$ cat config.mk
export PLATFORM = ihp-sg13g2
export DESIGN_NAME = instr_fetch_unit
export DESIGN_NICKNAME = d
export VERILOG_FILES = /design/src/rtl/instr_fetch_unit.sv
export SDC_FILE = /design/constraint.sdc
export NUM_CORES = 1
export LEC_CHECK = 0
export ABC_AREA = 1
export BUFFER_PORTS_ARGS = -buffer_cell sg13g2_buf_2
export CAP_MARGIN = 20
export CORE_UTILIZATION = 45
export DETAILED_ROUTE_END_ITERATION = 6
export GPL_TIMING_DRIVEN = 0
export PLACE_DENSITY = 0.78
export SLEW_MARGIN = 30
export SYNTH_ARGS = -nofsm -noshare
export SYNTH_HDL_FRONTEND = slang
export SYNTH_SLANG_ARGS = --single-unit
$ cat constraint.sdc
create_clock -name clk -period 3.2 [get_ports clk]
set_input_delay 0.16 -clock clk [delete_from_list [all_inputs] [get_ports clk]]
set_output_delay 0.16 -clock clk [all_outputs]
set_load 0.02 [all_outputs]
$ cat src/rtl/instr_fetch_unit.sv
// Instruction fetch: owns the PC, keeps one imem read in flight and holds the word for decode.
// Optional IFU_PERF_CNT_EN adds fetch_count/flush_count event counters.
module instr_fetch_unit #(
  parameter logic [31:0] RESET_PC = 32'h0000_0000,
  parameter logic [31:0] NOP_WORD = 32'h0000_0013
) (
  input  logic        clk,
  input  logic        rst,
  output logic        imem_req_valid,
  input  logic        imem_req_ready,
  output logic [31:0] imem_addr,
  input  logic        imem_resp_valid,
  input  logic [31:0] imem_resp_data,
  output logic [31:0] iword,
  output logic [31:0] iword_pc,
  output logic        iword_valid,
  input  logic        iword_ready,
  input  logic        PCSelect,
  input  logic [31:0] branch_target
`ifdef IFU_PERF_CNT_EN
  ,
  output logic [31:0] fetch_count,
  output logic [31:0] flush_count
`endif
);

  typedef enum logic [1:0] {S_REQ, S_WAIT, S_HOLD} state_t;

  state_t      state_reg;
  logic [31:0] pc_reg;
  logic [31:0] iword_reg;
  logic [31:0] iword_pc_reg;
  logic        kill_reg;
  logic [31:0] redirect_pc;

  // Low target bits are meaningless for word fetches and are simply masked off.
  assign redirect_pc = branch_target & 32'hFFFF_FFFC;

  always_ff @(posedge clk) begin
    if (rst) begin
      state_reg    <= S_REQ;
      pc_reg       <= RESET_PC;
      kill_reg     <= 1'b0;
      iword_reg    <= NOP_WORD;
      iword_pc_reg <= RESET_PC;
    end else if (PCSelect) begin
      pc_reg <= redirect_pc;
      case (state_reg)
        S_REQ: begin
          // An accepted request still carries the old PC, so its response is stale.
          if (imem_req_ready) begin
            state_reg <= S_WAIT;
            kill_reg  <= 1'b1;
          end
        end
        S_WAIT: begin
          if (imem_resp_valid) begin
            kill_reg  <= 1'b0;
            state_reg <= S_REQ;
          end else begin
            kill_reg <= 1'b1;
          end
        end
        S_HOLD: begin
          iword_reg <= NOP_WORD;
          state_reg <= S_REQ;
        end
        default: state_reg <= S_REQ;
      endcase
    end else begin
      case (state_reg)
        S_REQ: begin
          if (imem_req_ready) state_reg <= S_WAIT;
        end
        S_WAIT: begin
          if (imem_resp_valid) begin
            if (kill_reg) begin
              kill_reg  <= 1'b0;
              state_reg <= S_REQ;
            end else begin
              iword_reg    <= imem_resp_data;
              iword_pc_reg <= pc_reg;
              state_reg    <= S_HOLD;
            end
          end
        end
        S_HOLD: begin
          if (iword_ready) begin
            pc_reg    <= pc_reg + 32'd4;
            iword_reg <= NOP_WORD;
            state_reg <= S_REQ;
          end
        end
        default: state_reg <= S_REQ;
      endcase
    end
  end

  // Handshake outputs follow the state; reset masks them so nothing is offered mid-reset.
  assign imem_req_valid = (state_reg == S_REQ) && !rst;
  assign iword_valid    = (state_reg == S_HOLD) && !rst;
  assign imem_addr      = pc_reg;
  assign iword          = iword_reg;
  assign iword_pc       = iword_pc_reg;

`ifdef IFU_PERF_CNT_EN
  logic [31:0] fetch_count_reg;
  logic [31:0] flush_count_reg;

  always_ff @(posedge clk) begin
    if (rst) begin
      fetch_count_reg <= 32'd0;
      flush_count_reg <= 32'd0;
    end else begin
      if (iword_valid && iword_ready) fetch_count_reg <= fetch_count_reg + 32'd1;
      if (PCSelect) flush_count_reg <= flush_count_reg + 32'd1;
    end
  end

  assign fetch_count = fetch_count_reg;
  assign flush_count = flush_count_reg;
`endif

endmodule

==> impl_metrics.csv, run 1 <==
group,metric,value,unit
status,status,"complete, but fails checks",
status,violations,"fanout limit",
power,p_leak,507.2,nW
timing,hold_violations,0,
timing,grt_setup_unrepaired,"false",
final_layout,fin_nets,945,
worst_hold_path,min_path_cells,3,
power,p_seq_frac,0.643,
synth,yosys.area.top_type,"dfrbpq_1",
cts,cts_buffer_depth,2,
routing,drt-wirelength-per-cell,25.25,um
floorplanning,initial_core_util,0.4586,
floorplanning,core-area,18680,um^2
synth,syn_avg_cell_area,15.63,um^2
global_route,overflow,0,
timing,period_needed,2.974,ns
final_layout,fin_cells,874,
power,combPwrFrac,0.105,
power,max-vdd-ir-drop,3.546,mV
floorplanning,fp.dieH,173.0,um
cts,path_clk_slew,0.04,ns
synth,yosysUniqueCellTypes,23,
worst_hold_path,worstHoldStart,"imem_resp_data[31]",
final_layout,multi_input_comb_area,3262,um^2
synth,synth_seq_area_share,0.5432,
power,clkPwrFrac,0.252,
timing,fmax,336.3,MHz
worst_setup_path,cp_data_arrival_time,3.18,ns
cts,cts_root_buf,"buf_4",
timing,fin_crit_sh,0.9292,
routing,antenna_left,0,
final_layout,largest_register_ffs,32,
routing,drt-total-wl,22070,um
timing,finalSetupViolations,0,
final_layout,area_delta_synth_final,35.47,%
timing,tightest_slew,0.2764,ns
routing,drc,0,
placement,numPortBuffers,159,
global_route,grt_util_all_layers,0.09754,
routing,dr.pass1.iters,5,
final_layout,drive_above_1_share,0.2117,
routing,drt-metal2-wl,11270,um
cts,ctsHtreeMaxLevel,4,
synth,yosysWarnings,1,
worst_setup_path,worstPathRequired,3.41,ns
cts,numCtsBuffers,17,
final_layout,ff_latch_area,4654,um^2
cts,tritoncts,"built",
placement,place_congestion,0.5811,
placement,dp.cells,841,
timing,drv_slew,0,
final_layout,final_util,0.6213,
final_layout,nFillCells,975,
routing,wl_metal3,9547,um
worst_setup_path,path_class,"register to register",
power,switching_share,0.1861,
routing,wl_metal4,1166,um
worst_setup_path,ff2ff_path_depth,16,
floorplanning,num_io_pins,168,
global_route,grt_max_degree,17,
final_layout,antenna_cells,0,
final_layout,final_area,11610,um^2
timing,tns,0,ns
placement,place_hpwl,17890,um
worst_setup_path,critPathCaptureType,"register",
floorplanning,die_area,29920,um^2
worst_setup_path,cp_max_fo,7,
global_route,antenna_found_initial,0,
timing,slew_headroom,0.8897,
cts,insertion_delay,0.34,ns
routing,vias_per_cell,5.429,
power,power_switching,0.4947,mW
global_route,grt_pass1_vias,4790,
synth,synthCells,548,
timing,whs,0.01667,ns
floorplanning,placementRows,36,
power,internal-power,2.163,mW
placement,place_area,10980,um^2
placement,place_ws,0.2033,ns
worst_setup_path,regToRegSetupSlack,0.23,ns
global_route,grt_pass1_wl,33350,um
synth,syn-cell-area,8568,um^2
timing,fin_ws,0.2265,ns
routing,drt-initial-drc-count,261,
worst_setup_path,critPathLaunchType,"register",
worst_hold_path,hold_path.class,"input pin to register",
power,power_density,229.0,nW/um^2
synth,ys_seq_elements,95,
synth,synthTopCellsByArea,"dfrbpq_1 (54%), a21oi_1 (10%), o21ai_1 (10%)",
floorplanning,taps,0,
power,p_total,2.658,mW
worst_setup_path,timing.rr.start,"imem_addr[2]",
routing,vias,4745,
timing,fanout_violations,1,
synth,ys.flop_type,"dfrbpq_1",
timing,clock_skew,0.002736,ns
worst_hold_path,hold_end,"iword[31]",
floorplanning,die-width,173.0,um
synth,synth.top_cell.area_share,0.5432,
worst_setup_path,r2r_end,"imem_addr[28]",
run,drv_cap,0,
cts,cts_sinks,95,
[power by group through the flow]
stage               sequential, mW  clock [mW]  combinational (mW)
finish                        1.71       0.671               0.279
global route                  1.71       0.728               0.307
CTS                           1.71       0.687               0.270
detailed placement            1.73           0               0.267
global placement              1.72           0               0.248
floorplan                     1.75           0               0.115
[logic make-up after synthesis]
group           Yosys count  synth area share
xor+xnor                 14           0.02372
buf+inv                 101           0.07433
other cells               2          0.001694
compound gates          215            0.2385
flops                    95            0.5432
simple gates            121            0.1186
[worst max-delay path: stages (launching register included)]
cell and delay [ns]:
dfrbpq_1 0.25, nand3_1 0.19, nor3_2 0.14, nand4_1 0.24
nor3_2 0.20, nand4_1 0.27, nor3_2 0.19, nand4_1 0.28
nor3_2 0.19, nand4_1 0.15, buf_2 0.12, nor3_2 0.13
buf_8 0.12, nand2_2 0.06, xnor2_1 0.12, o21ai_1 0.10
a21oi_1 0.08
[how the worst max path moves through the flow]
stage | startpoint | to | slack [ns]
6_report | imem_addr[2] | imem_addr[28] | 0.23
2_1_floorplan | imem_addr[4] | imem_addr[28] | 0.71
5_1_grt | imem_addr[2] | imem_addr[28] | 0.03
3_3_place_gp | imem_addr[2] | imem_addr[28] | 0.36
4_1_cts | imem_addr[2] | imem_addr[28] | 0.17
3_5_place_dp | imem_addr[2] | imem_addr[28] | 0.20
[placed cells by master, fill, tap and decap left out, types with 3 or more instances in the layout]
master,synthesis,routed
a21o_1,18,18
nand3_1,8,8
tielo,1,4
nor2b_1,6,6
dlygate4sd3_1,0,11
nor3_1,7,7
nand2_1,42,42
inv_1,57,58
xnor2_1,11,11
nor2_1,37,37
o21ai_1,95,95
a221oi_1,5,5
buf_8,0,17
xor2_1,3,3
nand4_1,5,5
dfrbpq_1,95,95
buf_1,43,82
nor3_2,5,5
tiehi,1,95
nand2b_1,6,6
buf_2,0,160
a21oi_1,97,97
[cell usage after synthesis (3+ instances only)]
library cell,number
a21o_1,18
a21oi_1,97
a221oi_1,5
buf_1,43
dfrbpq_1,95
inv_1,57
nand2_1,42
nand2b_1,6
nand3_1,8
nand4_1,5
nor2_1,37
nor2b_1,6
nor3_1,7
nor3_2,5
o21ai_1,95
xnor2_1,11
xor2_1,3
[repair_timing]
| item | in CTS | in global routing |
|---|---|---|
| setup endpoints to repair | 0 | 5 |
| hold buffers | 3 | 8 |
| resized for setup | 0 | 0 |
| setup buffers | 0 | 4 |
| endpoints found under the hold margin | 3 | 8 |
[final cells by class]
class | count | area share
buffer | 44 | 0.02814
clock buffer | 17 | 0.03377
clock inverter | 1 | 0.0004690
inverter | 57 | 0.02673
multi-input combinational | 350 | 0.2811
sequential | 95 | 0.4010
tie | 99 | 0.06190
timing repair buffer | 211 | 0.1670
[per-layer routing]
layer | share of wire | track usage
Metal5 | 0.0037 | 0
Metal4 | 0.053 | 0.004345
Metal3 | 0.43 | 0.1500
Metal2 | 0.51 | 0.2475
No activity file was read; power rests on OpenSTA's default activity.
==> run 2, diff against run 1 <==
==> constraint.sdc (replaced) <==
create_clock -name clk -period 2.8 [get_ports clk]
set_input_delay 0.14 -clock clk [delete_from_list [all_inputs] [get_ports clk]]
set_output_delay 0.14 -clock clk [all_outputs]
set_load 0.02 [all_outputs]
==> run 2 against run 1 <==
The run still ends with fanout limit unresolved; sequential share of layout area decreased by 1.4 points; worst setup slack worse by 0.056 ns; critical endpoint is now imem_addr[27]; largest power group unchanged; clock power is 15% higher; critical path type unchanged; worst hold slack gained 0.015 ns; clock-buffer cell count is the same; first-iteration DRC count up 15%; cell count up 3.5%; global-route usage rose by 0.58 points; utilization rose by 2.2 points.
==> impl_metrics.csv, run 2 (synthesized netlist as in run 1, its figures left out) <==
group,metric,value,unit
status,status,"complete, but fails checks",
status,violations,"fanout limit",
timing,hold_violations,0,
cts,tritoncts,"built",
cts,insertion_delay,0.34,ns
final_layout,final_common_cell,"buf_2",
routing,drt-metal2-wl,12160,um
worst_hold_path,hold_path.class,"input pin to register",
routing,antenna_left,0,
global_route,antenna_found_initial,0,
final_layout,fin_nets,976,
placement,place_hpwl,17890,um
final_layout,fin_cells,905,
final_layout,final_util,0.6434,
power,p_leak,492.7,nW
placement,place_area,10980,um^2
worst_setup_path,worstPathRequired,3.02,ns
timing,fmax,380.3,MHz
timing,slew_headroom,0.8894,
final_layout,largest_register_ffs,32,
final_layout,area_delta_synth_final,40.28,%
timing,tightest_slew,0.2774,ns
routing,wl_metal4,1344,um
worst_setup_path,cp_max_fo,7,
cts,cts_sinks,95,
placement,numPortBuffers,159,
placement,dp.cells,841,
final_layout,layout_common_cells,"buf_2 (162), a21oi_1 (97), o21ai_1 (95), dfrbpq_1 (95), tiehi (95)",
cts,numCtsBuffers,17,
floorplanning,placementRows,36,
worst_setup_path,path_class,"register to register",
global_route,overflow,0,
global_route,grt_pass1_vias,4963,
floorplanning,fp.dieH,173.0,um
worst_setup_path,cp_data_arrival_time,2.85,ns
routing,drt-initial-drc-count,299,
placement,place_congestion,0.5811,
cts,ctsHtreeMaxLevel,4,
power,max-vdd-ir-drop,3.147,mV
floorplanning,taps,0,
routing,drt-wirelength-per-cell,25.74,um
run,drv_cap,0,
timing,clock_skew,0.003974,ns
floorplanning,die_area,29920,um^2
timing,period_needed,2.630,ns
routing,drc,0,
routing,drt-total-wl,23300,um
final_layout,drive_above_1_share,0.2055,
timing,fin_crit_sh,0.9392,
timing,finalSetupViolations,0,
cts,cts_root_buf,"buf_4",
worst_setup_path,critPathLaunchType,"register",
worst_setup_path,critPathCaptureType,"register",
routing,vias,4944,
final_layout,final_area,12020,um^2
cts,cts_buffer_depth,2,
timing,fin_ws,0.1702,ns
placement,place_ws,-0.1967,ns
floorplanning,num_io_pins,168,
floorplanning,core-area,18680,um^2
floorplanning,die-width,173.0,um
power,p_total,3.065,mW
floorplanning,initial_core_util,0.4586,
timing,whs,0.03163,ns
routing,dr.pass1.iters,5,
timing,tns,0,ns
routing,vias_per_cell,5.463,
global_route,grt_max_degree,17,
global_route,grt_util_all_layers,0.1033,
power,power_density,255.0,nW/um^2
global_route,grt_pass1_wl,35220,um
timing,drv_slew,0,
cts,cts-resized-gates,0,
timing,fanout_violations,1,
cts,path_clk_slew,0.04,ns
routing,wl_metal3,9711,um
final_layout,antenna_cells,0,
run 2: repair_timing:
| action | in CTS | in global routing |
|---|---|---|
| gates cloned | 0 | 0 |
| setup endpoints to repair | 6 | 6 |
| setup buffers | 6 | 7 |
| hold buffers | 32 | 1 |
| endpoints found under the hold margin | 32 | 1 |
| pin swaps | 4 | 3 |
run 2: cell type report:
type,instances,area (um^2)
tie,99,718.5
timing repair buffer,242,2350
clock inverter,1,5.443
inverter,57,310.3
sequential,95,4654
multi-input combinational,350,3262
fill,934,6662
buffer,44,326.6
clock buffer,17,391.9
run 2: path summary, 6_finish.rpt:
| path | from | to | slack [ns] | depth (start not counted) |
|---|---|---|---|---|
| setup / recovery | imem_addr[2] | imem_addr[27] | 0.17 | 17 |
| hold reg to reg | iword_pc[14] | iword_pc[14] | 0.29 | 2 |
| hold / removal | imem_resp_valid | state_reg[0] | 0.03 | 4 |
| setup reg to reg | imem_addr[2] | imem_addr[27] | 0.17 | 17 |
run 2: critical path: stages, from the launching register on:
cell	delay, ns
dfrbpq_1	0.25
nand3_1	0.18
nor3_2	0.14
nand4_1	0.11
buf_2	0.12
nor3_2	0.15
nand4_1	0.12
buf_2	0.12
nor3_2	0.13
nand4_1	0.21
nor3_2	0.17
nand4_1	0.19
nor3_2	0.14
buf_2	0.14
buf_1	0.09
xnor2_1	0.09
a21o_1	0.12
a21oi_1	0.05
run 2: routing by layer:
metal	track usage	part of all wire
Metal2	0.2682	0.52
Metal3	0.1516	0.42
Metal4	0.008241	0.058
Metal5	0	0.0035
run 2: power breakdown:
group          switching, mW  total (mW)  internal, mW
logic                  0.200       0.341         0.141
registers             0.0378        1.95          1.92
clock network          0.338       0.770         0.432
